===== src/rtl/datagram_transmitter_pkg.sv =====
// Shared link constants and types for the inter-board datagram link.
// The receiver imports the same package so both ends agree on framing.
package datagram_transmitter_pkg;

    localparam int          DGT_CLK_FREQ    = 100_000_000;
    localparam int          DGT_BAUD        = 115200;
    localparam int          DGT_MESSAGE_SIZE = 16;
    localparam logic [7:0]  DGT_HEADER_BYTE = 8'hA5;
    localparam int          DGT_GAP_BITS    = 2;

    function automatic int calc_clks_per_bit(input int clk_freq, input int baud);
        return clk_freq / baud;
    endfunction

    function automatic int calc_nbytes(input int bits);
        return (bits + 7) / 8;
    endfunction

    localparam int DGT_CLKS_PER_BIT = calc_clks_per_bit(DGT_CLK_FREQ, DGT_BAUD);

    typedef enum logic [1:0] {
        IDLE,
        HEADER,
        PAYLOAD,
        GAP
    } tx_state_t;

endpackage


===== src/rtl/datagram_transmitter_if.sv =====
// Valid/ready datagram handoff into the transmitter.
interface datagram_transmitter_if
    import datagram_transmitter_pkg::*;
#(
    parameter int MESSAGE_SIZE = DGT_MESSAGE_SIZE
);
    logic [MESSAGE_SIZE-1:0] datagram;
    logic                    send_valid;
    logic                    send_ready;

    modport master (output datagram, output send_valid, input send_ready);
    modport slave  (input datagram, input send_valid, output send_ready);
endinterface


===== src/rtl/datagram_transmitter_uart_tx_byte.sv =====
// 8N1 byte serialiser. The shifter idles at all-ones so its LSB is the line.
module uart_tx_byte #(
    parameter int CLKS_PER_BIT = 16
) (
    input  logic       clk,
    input  logic       rst,
    input  logic       start,
    input  logic [7:0] data,
    output logic       tx,
    output logic       done
);
    localparam int              CNT_W     = $clog2(CLKS_PER_BIT);
    localparam logic [CNT_W-1:0] BAUD_LAST = CNT_W'(CLKS_PER_BIT - 1);

    logic [CNT_W-1:0] baud_q, baud_d;
    logic [3:0]       bit_q, bit_d;
    logic [9:0]       sh_q, sh_d;
    logic             active_q, active_d;

    always_ff @(posedge clk) begin
        if (rst) begin
            baud_q   <= '0;
            bit_q    <= '0;
            sh_q     <= '1;
            active_q <= 1'b0;
        end else begin
            baud_q   <= baud_d;
            bit_q    <= bit_d;
            sh_q     <= sh_d;
            active_q <= active_d;
        end
    end

    always_comb begin
        baud_d   = baud_q;
        bit_d    = bit_q;
        sh_d     = sh_q;
        active_d = active_q;
        // A start in the stop bit's last cycle chains bytes with no idle gap.
        if (start) begin
            baud_d   = '0;
            bit_d    = '0;
            sh_d     = {1'b1, data, 1'b0};
            active_d = 1'b1;
        end else if (active_q) begin
            if (baud_q == BAUD_LAST) begin
                baud_d = '0;
                sh_d   = {1'b1, sh_q[9:1]};
                if (bit_q == 4'd9) begin
                    active_d = 1'b0;
                    bit_d    = '0;
                end else begin
                    bit_d = bit_q + 4'd1;
                end
            end else begin
                baud_d = baud_q + 1'b1;
            end
        end
    end

    assign tx   = sh_q[0];
    assign done = active_q && (baud_q == BAUD_LAST) && (bit_q == 4'd9);

endmodule


===== src/rtl/datagram_transmitter.sv =====
// Frames one datagram as header byte + payload bytes (MSB first) over 8N1,
// followed by an idle-high gap before the next datagram is accepted.
module datagram_transmitter
    import datagram_transmitter_pkg::*;
#(
    parameter int         CLK_FREQ     = DGT_CLK_FREQ,
    parameter int         BAUD         = DGT_BAUD,
    parameter int         MESSAGE_SIZE = DGT_MESSAGE_SIZE,
    parameter logic [7:0] HEADER_BYTE  = DGT_HEADER_BYTE,
    parameter int         GAP_BITS     = DGT_GAP_BITS
) (
    input  logic                   clk,
    input  logic                   rst,
    datagram_transmitter_if.slave  tx_if,
    output logic                   TxD,
    output logic                   busy,
    output logic                   frame_done
);
    localparam int CLKS_PER_BIT = calc_clks_per_bit(CLK_FREQ, BAUD);
    localparam int NBYTES       = calc_nbytes(MESSAGE_SIZE);
    localparam int SH_W         = NBYTES * 8;
    localparam int IDX_W        = $clog2(NBYTES + 1);
    localparam int GAP_CYC      = GAP_BITS * CLKS_PER_BIT;
    localparam int GAP_W        = $clog2(GAP_CYC + 1);

    localparam logic [IDX_W-1:0] IDX_LAST = IDX_W'(NBYTES - 1);
    localparam logic [GAP_W-1:0] GAP_LAST = GAP_W'(GAP_CYC - 1);

    tx_state_t        state_q, state_d;
    logic [SH_W-1:0]  sh_q, sh_d;
    logic [IDX_W-1:0] idx_q, idx_d;
    logic [GAP_W-1:0] gap_q, gap_d;

    logic       accept;
    logic       byte_start;
    logic [7:0] byte_data;
    logic       byte_done;

    assign accept = tx_if.send_valid && (state_q == IDLE);

    always_ff @(posedge clk) begin
        if (rst) begin
            state_q <= IDLE;
            sh_q    <= '0;
            idx_q   <= '0;
            gap_q   <= '0;
        end else begin
            state_q <= state_d;
            sh_q    <= sh_d;
            idx_q   <= idx_d;
            gap_q   <= gap_d;
        end
    end

    always_comb begin
        state_d    = state_q;
        sh_d       = sh_q;
        idx_d      = idx_q;
        gap_d      = gap_q;
        byte_start = 1'b0;
        byte_data  = sh_q[SH_W-1 -: 8];
        case (state_q)
            IDLE: begin
                if (accept) begin
                    sh_d                    = '0;
                    sh_d[MESSAGE_SIZE-1:0]  = tx_if.datagram;
                    byte_start              = 1'b1;
                    byte_data               = HEADER_BYTE;
                    idx_d                   = '0;
                    gap_d                   = '0;
                    state_d                 = HEADER;
                end
            end
            HEADER: begin
                // Top byte goes out now; shifting keeps the next one at the top.
                if (byte_done) begin
                    byte_start = 1'b1;
                    sh_d       = sh_q << 8;
                    idx_d      = '0;
                    state_d    = PAYLOAD;
                end
            end
            PAYLOAD: begin
                if (byte_done) begin
                    if (idx_q == IDX_LAST) begin
                        gap_d   = '0;
                        state_d = GAP;
                    end else begin
                        byte_start = 1'b1;
                        sh_d       = sh_q << 8;
                        idx_d      = idx_q + 1'b1;
                    end
                end
            end
            GAP: begin
                if (gap_q == GAP_LAST) begin
                    state_d = IDLE;
                end else begin
                    gap_d = gap_q + 1'b1;
                end
            end
            default: state_d = IDLE;
        endcase
    end

    uart_tx_byte #(
        .CLKS_PER_BIT (CLKS_PER_BIT)
    ) u_tx_byte (
        .clk   (clk),
        .rst   (rst),
        .start (byte_start),
        .data  (byte_data),
        .tx    (TxD),
        .done  (byte_done)
    );

    assign tx_if.send_ready = (state_q == IDLE);
    assign busy             = (state_q != IDLE);
    assign frame_done       = (state_q == GAP) && (gap_q == GAP_LAST);

endmodule

===== src/flat_wrapper.sv =====
// flat-port wrapper written by rule: the top's interface ports become plain ports
module datagram_transmitter_flat import datagram_transmitter_pkg::*;
#(
    parameter int         CLK_FREQ     = DGT_CLK_FREQ,
    parameter int         BAUD         = DGT_BAUD,
    parameter int         MESSAGE_SIZE = DGT_MESSAGE_SIZE,
    parameter logic [7:0] HEADER_BYTE  = DGT_HEADER_BYTE,
    parameter int         GAP_BITS     = DGT_GAP_BITS
)
  (clk, rst, TxD, busy, frame_done, tx_if_datagram, tx_if_send_valid, tx_if_send_ready);
  datagram_transmitter_if #(.MESSAGE_SIZE(MESSAGE_SIZE)) tx_if_i ();
  input  logic clk;
  input  logic rst;
  output logic TxD;
  output logic busy;
  output logic frame_done;
  input wire logic [$bits(tx_if_i.datagram)-1:0] tx_if_datagram;
  input wire logic [$bits(tx_if_i.send_valid)-1:0] tx_if_send_valid;
  output wire logic [$bits(tx_if_i.send_ready)-1:0] tx_if_send_ready;
  assign tx_if_i.datagram = tx_if_datagram;
  assign tx_if_i.send_valid = tx_if_send_valid;
  assign tx_if_send_ready = tx_if_i.send_ready;
  datagram_transmitter #(.CLK_FREQ(CLK_FREQ), .BAUD(BAUD), .MESSAGE_SIZE(MESSAGE_SIZE), .HEADER_BYTE(HEADER_BYTE), .GAP_BITS(GAP_BITS)) u_core (.clk(clk), .rst(rst), .tx_if(tx_if_i), .TxD(TxD), .busy(busy), .frame_done(frame_done));
endmodule

===== config.mk =====
export PLATFORM = ihp-sg13g2
export DESIGN_NAME = datagram_transmitter_flat
export DESIGN_NICKNAME = d
export VERILOG_FILES = /design/src/rtl/datagram_transmitter_pkg.sv /design/src/rtl/datagram_transmitter_if.sv /design/src/rtl/datagram_transmitter_uart_tx_byte.sv /design/src/rtl/datagram_transmitter.sv /design/src/flat_wrapper.sv
export SDC_FILE = /design/constraint.sdc
export NUM_CORES = 1
export LEC_CHECK = 0
export ABC_CLOCK_PERIOD_IN_PS = 2400
export BUFFER_PORTS_ARGS = -buffer_cell sg13g2_buf_2
export CORE_MARGIN = 20
export CORE_UTILIZATION = 35
export CTS_CLUSTER_DIAMETER = 120
export DETAILED_ROUTE_END_ITERATION = 8
export GPL_TIMING_DRIVEN = 0
export SETUP_SLACK_MARGIN = 0.5
export SLEW_MARGIN = 30
export SYNTH_ARGS = -nofsm -noshare
export SYNTH_HDL_FRONTEND = slang
export SYNTH_SLANG_ARGS = --single-unit

===== constraint.sdc =====
create_clock -name clk -period 2.4 [get_ports clk]
set_clock_uncertainty 0.15 [all_clocks]
set_input_delay 0.36 -clock clk [delete_from_list [all_inputs] [get_ports clk]]
set_output_delay 0.36 -clock clk [all_outputs]
set_load 0.02 [all_outputs]

Word level (Yosys, flattened, before mapping)
Cells that the tools add are included.
{"block": "totals", "regBits": 55, "latch_bits": 0, "ramBits": 0, "n_memories": 0, "romBits": 0}
{"block": "op_classes", "n_mux": 37, "bitwise": 0, "n_shift": 0, "reduce_logical": 16, "add_sub_neg": 4, "mul": 0, "magnitude_cmp": 0, "eq_ne": 14, "div_mod_pow": 0}
{"cell": "16-bit 2-to-1 mux", "count": 4}
{"cell": "16-bit one-hot mux with 3 select lines", "count": 1}
{"cell": "11-bit 2-to-1 mux", "count": 4}
{"cell": "11-bit one-hot mux with 3 select lines", "count": 1}
{"cell": "9-bit 2-to-1 mux", "count": 3}
{"cell": "2-bit 2-to-1 mux", "count": 9}
{"cell": "8-bit 2-to-1 mux", "count": 2}
{"cell": "5-bit AND reduction", "count": 3}
{"cell": "11-bit by 1-bit adder with 11-bit output, second input constant", "count": 1}
{"cell": "11-bit == test, second input constant", "count": 1}
{"cell": "10-bit by 1-bit adder with 10-bit output, second input constant", "count": 1}
{"cell": "10-bit == test, second input constant", "count": 1}
{"cell": "10-bit 2-to-1 mux", "count": 1}
{"cell": "2-bit by 1-bit inequality test with 1-bit output, second input constant", "count": 5}
{"cell": "1-bit 2-to-1 mux", "count": 8}
{"cell": "2-bit one-hot mux with 4 select lines", "count": 1}
{"cell": "2-bit one-hot mux with 3 select lines", "count": 1}
{"cell": "2-bit nonzero test", "count": 3}
{"cell": "3-bit nonzero test", "count": 2}
{"cell": "4-bit by 1-bit adder with 4-bit output, second input constant", "count": 1}
{"cell": "2-bit by 1-bit == test with 1-bit output, second input constant", "count": 2}
{"cell": "2-bit == test, second input constant", "count": 2}
{"cell": "4-bit == test, second input constant", "count": 1}
{"cell": "1-bit logical AND", "count": 4}
{"cell": "other kinds (7)", "count": 9}

Logic depth before layout (Yosys ltp)
Gate-level depths: netlist (run 1).
{"block": "depth", "depth_word": 7, "depth_mapped": 8, "ltp_nobuf": 6}

Modules after synthesis
From an unflattened synthesis (run 1), not the netlist that was laid out.
{"block": "hier_totals", "cells_unflattened": 336, "area_unflattened_um2": 5497.2}
{"mod": "datagram_transmitter", "area_each_um2": 3071.4, "cells_per_inst": 186, "seq_area_each_um2": 1518.7, "n_inst": 1}
{"mod": "uart_tx_byte", "area_each_um2": 2425.9, "cells_per_inst": 150, "seq_area_each_um2": 1175.7, "n_inst": 1}

Worst setup path after synthesis (run 1)
No wires, ideal clock.
{"block": "synth_timing", "path_type": "reg2reg", "start": "register u_core.state_q[1]", "end": "register u_core.gap_q[9]", "setup_time_ns": 0.118, "setup_slack_ns": 0.995, "t_required_ns": 2.132, "arrival_time_ns": 1.137, "stages_incl_launch_ff": 9, "path_cell_list": "dfrbpq_1 -> or2_1 -> buf_1 -> inv_1 -> nand2_1 -> nand2_2 -> buf_2 -> nor3_1 -> mux2_1"}
{"block": "synth_via", "elab_chain_len": 4, "elab_cells_between_ends": 11, "classes_between": "eq/ne (6); mux (1); reduce/logical (4)"}
{"element": "start: declaration", "line": "datagram_transmitter.sv:29", "source": "tx_state_t state_q, state_d;"}
{"element": "start signal: assignment", "line": "datagram_transmitter.sv:48", "source": "state_q <= state_d;"}
{"element": "2-bit zero test (*)"}
{"element": "via tx_if_send_ready", "line": "flat_wrapper.sv:19", "source": "output wire logic [$bits(tx_if_i.send_ready)-1:0] tx_if_send_ready;"}
{"element": "1-bit logical AND", "line": "datagram_transmitter.sv:39", "source": "assign accept = tx_if.send_valid && (state_q == IDLE);"}
{"element": "2-bit by 1-bit inequality test with 1-bit output (no source line)"}
{"element": "5-bit AND reduction (no source line)"}
{"element": "end signal: assignment", "line": "datagram_transmitter.sv:51", "source": "gap_q <= gap_d;"}
{"element": "end: declaration", "line": "datagram_transmitter.sv:32", "source": "logic [GAP_W-1:0] gap_q, gap_d;"}
Mark *: on every way through the listed nets, which the timed path passes. The rest lies on a longest branch.
A chain may end at the register's enable or synchronous reset.

Worst setup path after layout (run 1)
{"block": "layout_timing", "start": "register u_core.state_q[1]", "end": "register u_core.sh_q[2]"}
{"block": "layout_via", "elab_chain_len": 4, "elab_cells_between_ends": 11, "classes_between": "eq/ne (6); mux (1); reduce/logical (4)"}
{"element": "2-bit zero test", "line": "datagram_transmitter.sv:39, datagram_transmitter.sv:62"}
{"element": "1-bit logical AND", "line": "datagram_transmitter.sv:39"}
{"element": "2-bit by 1-bit inequality test with 1-bit output (no source line)"}
{"element": "5-bit AND reduction (no source line)"}
{"element": "end signal: assignment", "line": "datagram_transmitter.sv:44", "source": "sh_q <= '0;"}
{"element": "end signal: assignment", "line": "datagram_transmitter.sv:49", "source": "sh_q <= sh_d;"}
{"element": "end: declaration", "line": "datagram_transmitter.sv:30", "source": "logic [SH_W-1:0] sh_q, sh_d;"}
Several ways; a longest one is shown, not always the timed one.

==> metrics.log, run 1 <==
INFO  metric outcome = completed
INFO  metric crit_path_top_delay_cell = sg13g2_nor4_2
INFO  metric type_of_the_worst_min_delay_path = flop to flop
INFO  metric ys_top_cells_by_count = sg13g2_dfrbpq_1 (55), sg13g2_nor3_1 (35), sg13g2_a21oi_1 (31)
INFO  metric synthesis.area_per_instance = between 15 and 20 um^2
INFO  metric pin_count = 23
INFO  metric worst_flop_to_flop_path_startpoint = u_core.state_q[1]
INFO  metric clk_root_buffer_cell = sg13g2_buf_4
INFO  metric drc = 0
INFO  metric vdd.ir_drop.worst = 2.56 mV
INFO  metric die_h = approximately 170 um
INFO  metric numPortBuffers = 22
INFO  metric path_max_fanout = 8
INFO  metric clock_latency_late_sink = between 0.2 and 0.25 ns
INFO  metric timing.final.crit_period = 1.74 ns
INFO  metric final-instance-count-excl-fill = approximately 460
INFO  metric synthDistinctLibCells = 32
INFO  metric end_kind = flop
INFO  metric synth_flop_cell = sg13g2_dfrbpq_1
INFO  metric diodes = 0
INFO  metric totalWireLength = 10.2 mm
INFO  metric floorplan.core_area = 0.0159 mm^2
INFO  metric ant_nets = 0
INFO  metric vias_per_inst = 5.82
INFO  metric critical_path.cell_chain = nor2b_1 > a21oi_1 > nor4_2 > nor2_2 > buf_4 > buf_1 > o21ai_1
INFO  metric worst_pin_slew = 0.576 ns
INFO  metric finalSetupTns = 0 ns
INFO  metric die_area = 0.0282 mm^2
INFO  metric final-setup-viol-count = 0
INFO  metric timing.setup.critical_path_class = flop to flop
INFO  metric cts_buffer_depth = 2
INFO  metric p_per_area = around 270 mW/mm^2
INFO  metric postSynthCellCount = 356
INFO  metric post_drt_wl_per_cell = around 22 um
INFO  metric critPathBufInv = 2
INFO  metric max_cap_violations = 0
INFO  metric critical_path.top_delay_family = simple AND/OR/NAND/NOR gates
INFO  metric dr_total_vias = 2,682
INFO  metric grt_remaining_overflow = 0
INFO  metric synth-warning-count = 1
INFO  metric synthDominantAreaCellType = sg13g2_dfrbpq_1
INFO  metric cts_tree = built
INFO  metric cts_max_level = 3
INFO  metric global_route_usage_over_all_layers = 0.0504
INFO  metric timing.critical_path.required = 2.35 ns
INFO  metric final_core_util = 0.415
INFO  metric ctsHoldBuffers = 0
INFO  metric gpl.final_weighted_congestion = 0.521
INFO  metric critical_path.startpoint_type = flop
INFO  metric cpPeakStageDelay = 0.29 ns
INFO  metric cts_made_buffers = 9
INFO  metric die_w = about 170 um
INFO  metric timing.final.crit_share = 0.727
INFO  metric critical_path.startpoint = u_core.state_q[1]
INFO  metric hold_viol_final = 0
INFO  metric detail_route.iter0.violations = ~110
INFO  metric sequential_fraction_of_the_synthesis_area = 0.471
INFO  metric synth.top_cell.area_share = 0.471
INFO  metric via_count_of_the_first_global_routing_pass = 2,739
INFO  metric holdWs = 0.132 ns
INFO  metric slew_violations = 0
INFO  metric netlist_top_cells_area = sg13g2_dfrbpq_1 (47%), sg13g2_mux2_1 (7.0%), sg13g2_nor3_1 (5.6%)
INFO  metric grt_first_pass_wirelength = between 15 and 20 mm
INFO  metric placement_rows = 33
INFO  metric cts_resized = 0
INFO  metric final_nets = 481
INFO  metric initial_utilization = 0.360
INFO  metric cts_post_setup_buffers_inserted = 0
INFO  metric worstPathArrival = 1.70 ns
INFO  metric yosys_register_bits = 55
INFO  metric cellLeakagePower = 601 nW
INFO  metric final_layout_size_suffix_gt1_frac = 0.124
INFO  metric first_pass_detailed_route_iteration_total = 4
INFO  metric cts_sinks = between 50 and 60
INFO  metric max_freq = between 500 and 600 MHz
INFO  metric rsz_0062_raised_after_global_routing = no
INFO  metric synth_most_common_cell = sg13g2_dfrbpq_1
INFO  metric number_of_tap_cells_added_at_floorplan = 0
INFO  metric post-place-cells = approximately 450
INFO  metric area.growth.synth_to_final = 15.2%
INFO  metric grt_max_degree = 9
INFO  metric hp-start = u_core.idx_q[1]
INFO  metric hpwlAfterDp = 7.89 mm
INFO  metric synth_area = about 0.0057 mm^2
INFO  metric timing.slew.headroom = 0.770
INFO  metric grt_antenna_before_repair = 0
INFO  metric clkTransAtPathRegs = 0.06 ns
INFO  metric fanout_violations = 0
==> worst register-to-register path, stage by stage, from the launching register on <==
cell and delay [ns]:
sg13g2_dfrbpq_1 0.26, sg13g2_nor2b_1 0.20, sg13g2_a21oi_1 0.16, sg13g2_nor4_2 0.29, sg13g2_nor2_2 0.14, sg13g2_buf_4 0.12
sg13g2_buf_1 0.16, sg13g2_o21ai_1 0.13
==> routing by layer <==
metal / part of all wire / global-route usage / vias to the layer above / wire [um]
Metal5: 0 / 0 / - / 0
Metal1: - / - / 1447 / -
Metal3: 0.46 / 0.0807 / 42 / 4640
Metal4: 0.030 / 0.000323 / 0 / 301
Metal2: 0.51 / 0.126 / 1193 / 5240
==> sequential cells by signal, summed over array words and instances (netlist names) <==
register,flops
u_core.gap_q,11
u_core.sh_q,16
u_core.state_q,2
u_core.u_tx_byte.active_q,1
u_core.u_tx_byte.baud_q,10
u_core.u_tx_byte.bit_q,4
u_core.u_tx_byte.sh_q,9
u_core.idx_q,2
==> stage by stage <==
step | instance area (um^2) | setup WS [ns] | power (W)
after floorplan | 6110 | 0.995 | 0.00139
final | 6590 | 0.656 | 0.00176
after global routing | 6590 | 0.512 | 0.00182
after detailed placement | 6450 | 0.662 | 0.00143
after global placement | 6310 | 0.834 | 0.00142
after CTS | 6580 | 0.638 | 0.00177
==> worst paths after layout <==
| kind | to | slack [ns] | cells after the start |
|---|---|---|---|
| max | u_core.sh_q[2] | 0.66 | 7 |
| min | u_core.idx_q[1] | 0.13 | 2 |
| max reg2reg | u_core.sh_q[2] | 0.66 | 7 |
| min reg2reg | u_core.idx_q[1] | 0.13 | 2 |
==> layout by cell type (no fill, tap or decap), types with 2 or more instances in the layout <==
master / instances
sg13g2_and4_1: 4
sg13g2_nand2b_1: 15
sg13g2_buf_4: 10
sg13g2_nor4_1: 3
sg13g2_nand2_1: 14
sg13g2_nor3_1: 35
sg13g2_xnor2_1: 4
sg13g2_xor2_1: 8
sg13g2_nand2_2: 4
sg13g2_buf_1: 26
sg13g2_nor4_2: 2
sg13g2_nor2b_1: 16
sg13g2_tiehi: 55
sg13g2_nor2_1: 22
sg13g2_nand3_1: 14
sg13g2_or4_1: 4
sg13g2_dfrbpq_1: 55
sg13g2_inv_1: 19
sg13g2_nand4_1: 15
sg13g2_and2_1: 6
sg13g2_mux2_1: 22
sg13g2_nor2_2: 3
sg13g2_o21ai_1: 23
sg13g2_a21o_1: 10
sg13g2_buf_2: 35
sg13g2_a21oi_1: 31
==> report_power, final <==
group | internal [W] | switching (W)
Combinational | 0.0000625 | 0.0000793
Clock | 0.000140 | 0.000202
Sequential | 0.00126 | 0.0000134
==> cell families after synthesis <==
group | synth area share
xor+xnor | 0.0305
compound gates | 0.108
other cells | 0.00127
flops | 0.471
mux | 0.0698
simple gates | 0.270
buf+inv | 0.0492
==> layout make-up <==
type                       count  area (um^2)
clock inverter                 1         5.44
buffer                        21          183
timing repair buffer          41          337
tie                           55          399
clock buffer                   9          131
inverter                      18         98.0
sequential                    55         2690
fill                         996         9280
multi-input combinational    261         2740
Note: power is estimated with default switching activity, not from simulation.
==> run 2, diff against run 1 <==
--- a/config.mk
+++ b/config.mk
@@ -5,7 +5,8 @@
 export SDC_FILE = /design/constraint.sdc
 export NUM_CORES = 1
 export LEC_CHECK = 0
-export ABC_CLOCK_PERIOD_IN_PS = 2400
+export ABC_AREA = 1
+export ABC_CLOCK_PERIOD_IN_PS = 1800
 export BUFFER_PORTS_ARGS = -buffer_cell sg13g2_buf_2
 export CORE_MARGIN = 20
 export CORE_UTILIZATION = 35
==> constraint.sdc (replaced) <==
create_clock -name clk -period 1.8 [get_ports clk]
set_clock_uncertainty 0.15 [all_clocks]
set_input_delay 0.27 -clock clk [delete_from_list [all_inputs] [get_ports clk]]
set_output_delay 0.27 -clock clk [all_outputs]
set_load 0.02 [all_outputs]
==> metrics.log, run 2 <==
INFO  metric global_route_usage_over_all_layers = 0.0568 (+0.00644)
INFO  metric grt_antenna_before_repair = 0 (unchanged)
INFO  metric diodes = 0 (unchanged)
INFO  metric grt_first_pass_wirelength = 17.2 mm (+4.6%)
INFO  metric post-layout-total-power = 0.00247 W (+40%)
INFO  metric final-setup-viol-count = 0 (unchanged)
INFO  metric die_area = 0.0263 mm^2 (-6.7%)
INFO  metric final_nets = 578 (+20%)
INFO  metric synthDistinctLibCells = 22 (-31%)
INFO  metric ys_top_cells_by_count = sg13g2_nand2_1 (96), sg13g2_dfrbpq_1 (55), sg13g2_nor2_1 (49)
INFO  metric synthesis.area_per_instance = 14.1 um^2 (-12%)
INFO  metric sequential_fraction_of_the_synthesis_area = 0.517 (+0.0454)
INFO  metric max_cap_violations = 0 (unchanged)
INFO  metric cellLeakagePower = 469 nW (-22%)
INFO  metric timing.setup.critical_path_class = flop to flop
INFO  metric worst_flop_to_flop_path_startpoint = u_core.u_tx_byte.baud_q[8]
INFO  metric timing.final.crit_period = 1.55 ns (-0.192 ns)
INFO  metric destination_of_the_worst_hold_path = u_core.sh_q[5]
INFO  metric ant_nets = 0 (unchanged)
INFO  metric drt-metal2-wl = 6.16 mm (+18%)
INFO  metric reg.largest.list = u_core.sh_q (16), u_core.gap_q (11), u_core.u_tx_byte.baud_q (10)
INFO  metric area.growth.synth_to_final = 43.1%
INFO  metric synth_area = 0.00521 mm^2 (-8.8%)
INFO  metric max_freq = 644 MHz (+12%)
INFO  metric synth_most_common_cell = sg13g2_nand2_1
INFO  metric first_pass_detailed_route_iteration_total = 4 (unchanged)
INFO  metric grt_remaining_overflow = 0 (unchanged)
INFO  metric synth.top_cell.area_share = 0.517 (+0.0454)
INFO  metric cts_buffer_depth = 2 (unchanged)
INFO  metric cts_max_level = 3 (unchanged)
INFO  metric vias_per_inst = 5.22 (-10%)
INFO  metric detailroute.wirelength.metal3 = 4.45 mm (-4.1%)
INFO  metric regMostFlops = u_core.sh_q
INFO  metric dr_total_vias = 2,942 (+9.7%)
INFO  metric number_of_tap_cells_added_at_floorplan = 0 (unchanged)
INFO  metric die_w = 162 um (-3.4%)
INFO  metric rsz_0062_raised_after_global_routing = yes
INFO  metric floorplan.core_area = 0.0142 mm^2 (-10%)
INFO  metric totalWireLength = 11.2 mm (+10%)
INFO  metric reg2reg_slack = 0.25 ns (-0.41 ns)
INFO  metric clock_latency_late_sink = 0.24 ns (about the same)
INFO  metric crit_path_top_delay_cell = sg13g2_dfrbpq_2
INFO  metric outcome = completed
INFO  metric worst_pin_slew = 0.220 ns (-0.356 ns)
INFO  metric timing.slew.headroom = 0.912 (+0.142)
INFO  metric timing.final.crit_share = 0.862 (+0.135)
INFO  metric yosys_register_bits = 55 (unchanged)
INFO  metric path_max_fanout = 8 (unchanged)
INFO  metric die_h = 162 um (-3.4%)
INFO  metric cts_made_buffers = 9 (unchanged)
INFO  metric largest_register_ffs = 16 (unchanged)
INFO  metric clkTransAtPathRegs = 0.05 ns (about the same)
INFO  metric p_per_area = 331 mW/mm^2 (+24%)
INFO  metric synth-warning-count = 1 (unchanged)
INFO  metric hold_viol_final = 0 (unchanged)
INFO  metric hp-start = tx_if_datagram[5]
INFO  metric pin_count = 23 (unchanged)
INFO  metric worstPathArrival = 1.52 ns (-0.18 ns)
INFO  metric final-instance-count-excl-fill = 564 (+22%)
INFO  metric crit_path_frequent_cell = sg13g2_nand2_2
INFO  metric gpl.final_weighted_congestion = 0.499 (-4.3%)
INFO  metric timing.critical_path.required = 1.77 ns (-0.58 ns)
INFO  metric worst_r2r_endpoint = u_core.sh_q[0]
INFO  metric slew_violations = 0 (unchanged)
INFO  metric hpwlAfterDp = 6.88 mm (-13%)
INFO  metric worst-r2r-cell-count = 13 (+6)
INFO  metric end_kind = flop
INFO  metric critical_path.startpoint_type = flop
INFO  metric vdd.ir_drop.worst = 6.79 mV (+170%)
INFO  metric post_drt_wl_per_cell = 19.9 um (-10%)
INFO  metric grt_max_degree = 9 (unchanged)
INFO  metric layout_common_cells = sg13g2_buf_1 (80), sg13g2_nand2_1 (65), sg13g2_tiehi (55)
INFO  metric mostFrequentLayoutCell = sg13g2_buf_1
INFO  metric type_of_the_worst_min_delay_path = primary input to flop
INFO  metric placement_rows = 31 (-6.1%)
INFO  metric synthDominantAreaCellType = sg13g2_dfrbpq_1
INFO  metric cts_sinks = 55 (unchanged)
INFO  metric netlist_top_cells_area = sg13g2_dfrbpq_1 (52%), sg13g2_nand2_1 (13%), sg13g2_nor2_1 (6.8%)
INFO  metric initial_utilization = 0.366 (+0.00612)
INFO  metric via_count_of_the_first_global_routing_pass = 2,843 (+3.8%)
INFO  metric clk_root_buffer_cell = sg13g2_buf_4
INFO  metric fanout_violations = 0 (unchanged)
INFO  metric postSynthCellCount = 371 (+4.2%)
INFO  metric synth_flop_cell = sg13g2_dfrbpq_1
INFO  metric ctsHoldBuffers = 0 (unchanged)
INFO  metric cts_tree = built
INFO  metric detail_route.iter0.violations = 154 (+43%)
INFO  metric holdWs = 0.0377 ns (-0.0942 ns)
INFO  metric post-place-cells = 458 (+1.6%)
INFO  metric numPortBuffers = 21 (-4.5%)
INFO  metric finalSetupTns = 0 ns (unchanged)
INFO  metric final_layout_size_suffix_gt1_frac = 0.301 (+0.178)
INFO  metric drc = 0 (unchanged)
INFO  metric worst_hold_path.num_cells = 3 (+1)
INFO  metric metal4_wirelength = 586 um (+95%)
INFO  metric critical_path.cell_chain = nand2_2 > nor2_2 > nand2_2 > nor3_2 > buf_8 > nand3_1 > nand2_2 > buf_1 > nand2_2 > nor2_2 > buf_8 > nand2_2 > nand2_2
INFO  metric cpPeakStageDelay = 0.20 ns (-0.09 ns)
==> run 2: changes by cell type in the layout (fill, tap and decap cells not counted), moves of 12 or more <==
| cell | change |
|---|---|
| sg13g2_buf_1 | +54 |
| sg13g2_buf_8 | +16 |
| sg13g2_dfrbpq_1 | -19 |
| sg13g2_dfrbpq_2 | +19 |
| sg13g2_mux2_1 | -22 |
| sg13g2_nand2_1 | +51 |
| sg13g2_nand2_2 | +29 |
| sg13g2_nand3_1 | +13 |
| sg13g2_nand4_1 | -12 |
| sg13g2_nor2_2 | +21 |
| sg13g2_nor3_1 | -24 |
==> run 2: critical path, delay by kind of cell, from the launching register on <==
| kind | cells | cell delay (ns) |
|---|---|---|
| buffers and inverters | 3 | 0.31 |
| DFF | 1 | 0.20 |
| and+or+nand+nor | 10 | 0.78 |
==> run 2: worst max path at each step <==
| stage | from | end | slack (ns) |
|---|---|---|---|
| after CTS | u_core.u_tx_byte.baud_q[7] | u_core.sh_q[10] | 0.28 |
| after global placement | u_core.u_tx_byte.baud_q[4] | u_core.sh_q[0] | -0.09 |
| after global routing | u_core.u_tx_byte.baud_q[7] | u_core.u_tx_byte.baud_q[9] | 0.14 |
| after detailed placement | u_core.u_tx_byte.baud_q[4] | u_core.sh_q[10] | -0.19 |
| after floorplan | u_core.u_tx_byte.baud_q[7] | u_core.sh_q[0] | 0.30 |
| final | u_core.u_tx_byte.baud_q[8] | u_core.sh_q[0] | 0.25 |
==> run 2: final cells by class <==
class	instances	area (um^2)
fill	794	6770
sequential	55	2730
multi-input combinational	273	2560
timing repair buffer	123	1270
tie	55	399
inverter	34	227
clock buffer	15	174
buffer	8	99.8
clock inverter	1	5.44
==> run 2: logic make-up after synthesis <==
logic type	Yosys count	share of synthesized area
other cells	1	0.00139
buf+inv	42	0.0470
simple gates	225	0.346
xor+xnor	4	0.0111
flops	55	0.517
compound gates	44	0.0779
==> run 2: power by group <==
group | total, W | switching (W) | internal, W
Combinational | 0.000264 | 0.000142 | 0.000121
Sequential | 0.00171 | 0.0000208 | 0.00169
Clock | 0.000491 | 0.000267 | 0.000224
==> run 2: timing repair <==
action / in CTS / in global routing
gates resized for setup: 103 / 45
setup buffers: 79 / 11
endpoints found under the setup margin: 56 / 56
pin swaps: 32 / 32
==> run 2: metrics by stage <==
stage	worst slack (ns)	utilization	area [um^2]
2_1_floorplan	0.298	-	5650
4_1_cts	0.283	0.502	7140
6_report	0.248	0.524	7460
5_1_grt	0.137	0.524	7460
3_3_place_gp	-0.0895	0.410	5840
3_5_place_dp	-0.191	0.416	5920
==> run 2: metal layers <==
metal | up-vias | track usage | part of all wire
Metal1 | 1563 | - | -
Metal2 | 1267 | 0.154 | 0.55
Metal3 | 112 | 0.0803 | 0.40
Metal4 | 0 | 0.00191 | 0.052
Metal5 | - | 0 | 0
==> run 3, diff against run 2 <==
--- a/config.mk
+++ b/config.mk
@@ -12,7 +12,6 @@
 export CORE_UTILIZATION = 35
 export CTS_CLUSTER_DIAMETER = 120
 export DETAILED_ROUTE_END_ITERATION = 8
-export GPL_TIMING_DRIVEN = 0
 export SETUP_SLACK_MARGIN = 0.5
 export SLEW_MARGIN = 30
 export SYNTH_ARGS = -nofsm -noshare
==> metrics.log, run 3 (synthesis results as in run 2) <==
INFO  metric first_pass_detailed_route_iteration_total = 4 (unchanged)
INFO  metric via_count_of_the_first_global_routing_pass = 2,860 (+0.60%)
INFO  metric hold_viol_final = 0 (unchanged)
INFO  metric layout_common_cells = sg13g2_buf_1 (99), sg13g2_nand2_1 (62), sg13g2_tiehi (55)
INFO  metric numPortBuffers = 22 (+4.8%)
INFO  metric mostFrequentLayoutCell = sg13g2_buf_1
INFO  metric diodes = 0 (unchanged)
INFO  metric dr_total_vias = 2,998 (+1.9%)
INFO  metric metal4_wirelength = 606 um (+3.4%)
INFO  metric outcome = completed
INFO  metric cts_tree = built
INFO  metric drt-metal2-wl = 5.96 mm (-3.2%)
INFO  metric area.growth.synth_to_final = 40.8%
INFO  metric cellLeakagePower = 469 nW (about the same)
INFO  metric timing.setup.critical_path_class = flop to flop
INFO  metric vdd.ir_drop.worst = 6.09 mV (-10%)
INFO  metric timing.final.crit_share = 0.793 (-0.0694)
INFO  metric reg.largest.list = u_core.sh_q (16), u_core.gap_q (11), u_core.u_tx_byte.baud_q (10)
INFO  metric max_freq = 701 MHz (+8.8%)
INFO  metric p_per_area = 332 mW/mm^2 (+0.57%)
INFO  metric clkTransAtPathRegs = 0.05 ns (about the same)
INFO  metric post_drt_wl_per_cell = 19.0 um (-4.3%)
INFO  metric vias_per_inst = 5.24 (+0.48%)
INFO  metric final_nets = 586 (+1.4%)
INFO  metric timing.critical_path.required = 1.77 ns (about the same)
INFO  metric ctsHoldBuffers = 0 (unchanged)
INFO  metric final-setup-viol-count = 0 (unchanged)
INFO  metric detail_route.iter0.violations = 177 (+15%)
INFO  metric grt_remaining_overflow = 0 (unchanged)
INFO  metric slew_violations = 0 (unchanged)
INFO  metric die_w = 162 um (unchanged)
INFO  metric floorplan.core_area = 0.0142 mm^2 (unchanged)
INFO  metric die_h = 162 um (unchanged)
INFO  metric hpwlAfterDp = 6.89 mm (+0.21%)
INFO  metric ant_nets = 0 (unchanged)
INFO  metric grt_antenna_before_repair = 0 (unchanged)
INFO  metric detailroute.wirelength.metal3 = 4.27 mm (-3.9%)
INFO  metric end_kind = flop
INFO  metric fill_cells = 821 (+3.4%)
INFO  metric final_core_util = 0.516 (-0.00842)
INFO  metric highest-signal-layer = Metal5
INFO  metric cts_buffer_depth = 2 (unchanged)
INFO  metric reg2reg_slack = 0.37 ns (+0.12 ns)
INFO  metric gpl.final_weighted_congestion = 0.506 (+1.4%)
INFO  metric fanout_violations = 0 (unchanged)
INFO  metric global_route_usage_over_all_layers = 0.0542 (-0.00258)
INFO  metric initial_utilization = 0.366 (unchanged)
INFO  metric pin_count = 23 (unchanged)
INFO  metric clk_root_buffer_cell = sg13g2_buf_4
INFO  metric cts_max_level = 3 (unchanged)
INFO  metric cts_made_buffers = 9 (unchanged)
INFO  metric max_cap_violations = 0 (unchanged)
INFO  metric drc = 0 (unchanged)
INFO  metric timing.final.crit_period = 1.43 ns (-0.125 ns)
INFO  metric register_area = 0.00273 mm^2 (unchanged)
INFO  metric grt_first_pass_wirelength = 16.5 mm (-4.3%)
INFO  metric regMostFlops = u_core.sh_q
INFO  metric finalSetupTns = 0 ns (unchanged)
INFO  metric grt_max_degree = 9 (unchanged)
INFO  metric die_area = 0.0263 mm^2 (unchanged)
INFO  metric worstPathArrival = 1.40 ns (-0.12 ns)
INFO  metric type_of_the_worst_min_delay_path = primary input to flop
INFO  metric path_max_fanout = 8 (unchanged)
INFO  metric number_of_tap_cells_added_at_floorplan = 0 (unchanged)
INFO  metric largest_register_ffs = 16 (unchanged)
INFO  metric post-layout-total-power = 0.00244 W (-1.0%)
INFO  metric total_area_of_multi_input_combinational_cells = 0.00259 mm^2 (+1.1%)
INFO  metric final_layout_size_suffix_gt1_frac = 0.287 (-0.0147)
INFO  metric rsz_0062_raised_after_global_routing = yes
INFO  metric critical_path.startpoint_type = flop
INFO  metric worst_pin_slew = 0.216 ns (-0.00396 ns)
INFO  metric timing.slew.headroom = 0.914 (+0.00158)
INFO  metric clock_latency_late_sink = 0.24 ns (about the same)
INFO  metric cts_sinks = 55 (unchanged)
INFO  metric placement_rows = 31 (unchanged)
INFO  metric totalWireLength = 10.9 mm (-3.0%)
[run 3: worst max-delay path, stage by stage, from the launching register on]
cell,delay (ns)
sg13g2_dfrbpq_2,0.20
sg13g2_nor2_2,0.07
sg13g2_inv_2,0.03
sg13g2_nor2_2,0.07
sg13g2_inv_2,0.04
sg13g2_nor3_2,0.13
sg13g2_nand3_1,0.15
sg13g2_nand2_2,0.09
sg13g2_nand2_2,0.11
sg13g2_nor2_2,0.09
sg13g2_buf_8,0.10
sg13g2_nand2_2,0.04
sg13g2_nand2_1,0.03
[run 3: timing repair]
item | CTS | global route
setup buffers | 68 | 30
setup endpoints to repair | 55 | 54
pin swaps | 34 | 38
resized for setup | 70 | 53
[run 3: per-stage QoR]
step	std cells	worst slack (ns)	cell area [um^2]	hold slack, ns
floorplan	425	0.298	5650	0.106
global placement	458	0.267	5930	0.127
detailed placement	458	0.226	5930	0.120
CTS	542	0.408	6870	0.0266
global route	572	0.270	7340	0.0170
finish	572	0.373	7340	0.0409
[run 3: final cells by class]
class,count,share of cell area
clock buffer,15,0.0237
tie,55,0.0544
inverter,34,0.0311
clock inverter,1,0.000741
sequential,55,0.372
timing repair buffer,139,0.166
multi-input combinational,273,0.352
[run 3: path summary, 6_finish.rpt]
path | startpoint | end | depth (start not counted)
worst min-delay path | tx_if_datagram[3] | u_core.sh_q[3] | 3
worst max-delay path | u_core.u_tx_byte.baud_q[2] | u_core.sh_q[1] | 12
worst max register to register | u_core.u_tx_byte.baud_q[2] | u_core.sh_q[1] | 12
worst min register to register | u_core.idx_q[1] | u_core.idx_q[1] | 2
[run 3: power breakdown]
part | internal [W] | switching [W]
clock network | 0.000224 | 0.000266
registers | 0.00169 | 0.0000225
logic | 0.0000998 | 0.000137
total | 0.00202 | 0.000425
[run 3: routing by layer]
layer / track usage / up-vias
Metal1: - / 1581
Metal2: 0.144 / 1290
Metal3: 0.0798 / 123
Metal4: 0.00104 / 4
Metal5: 0 / -
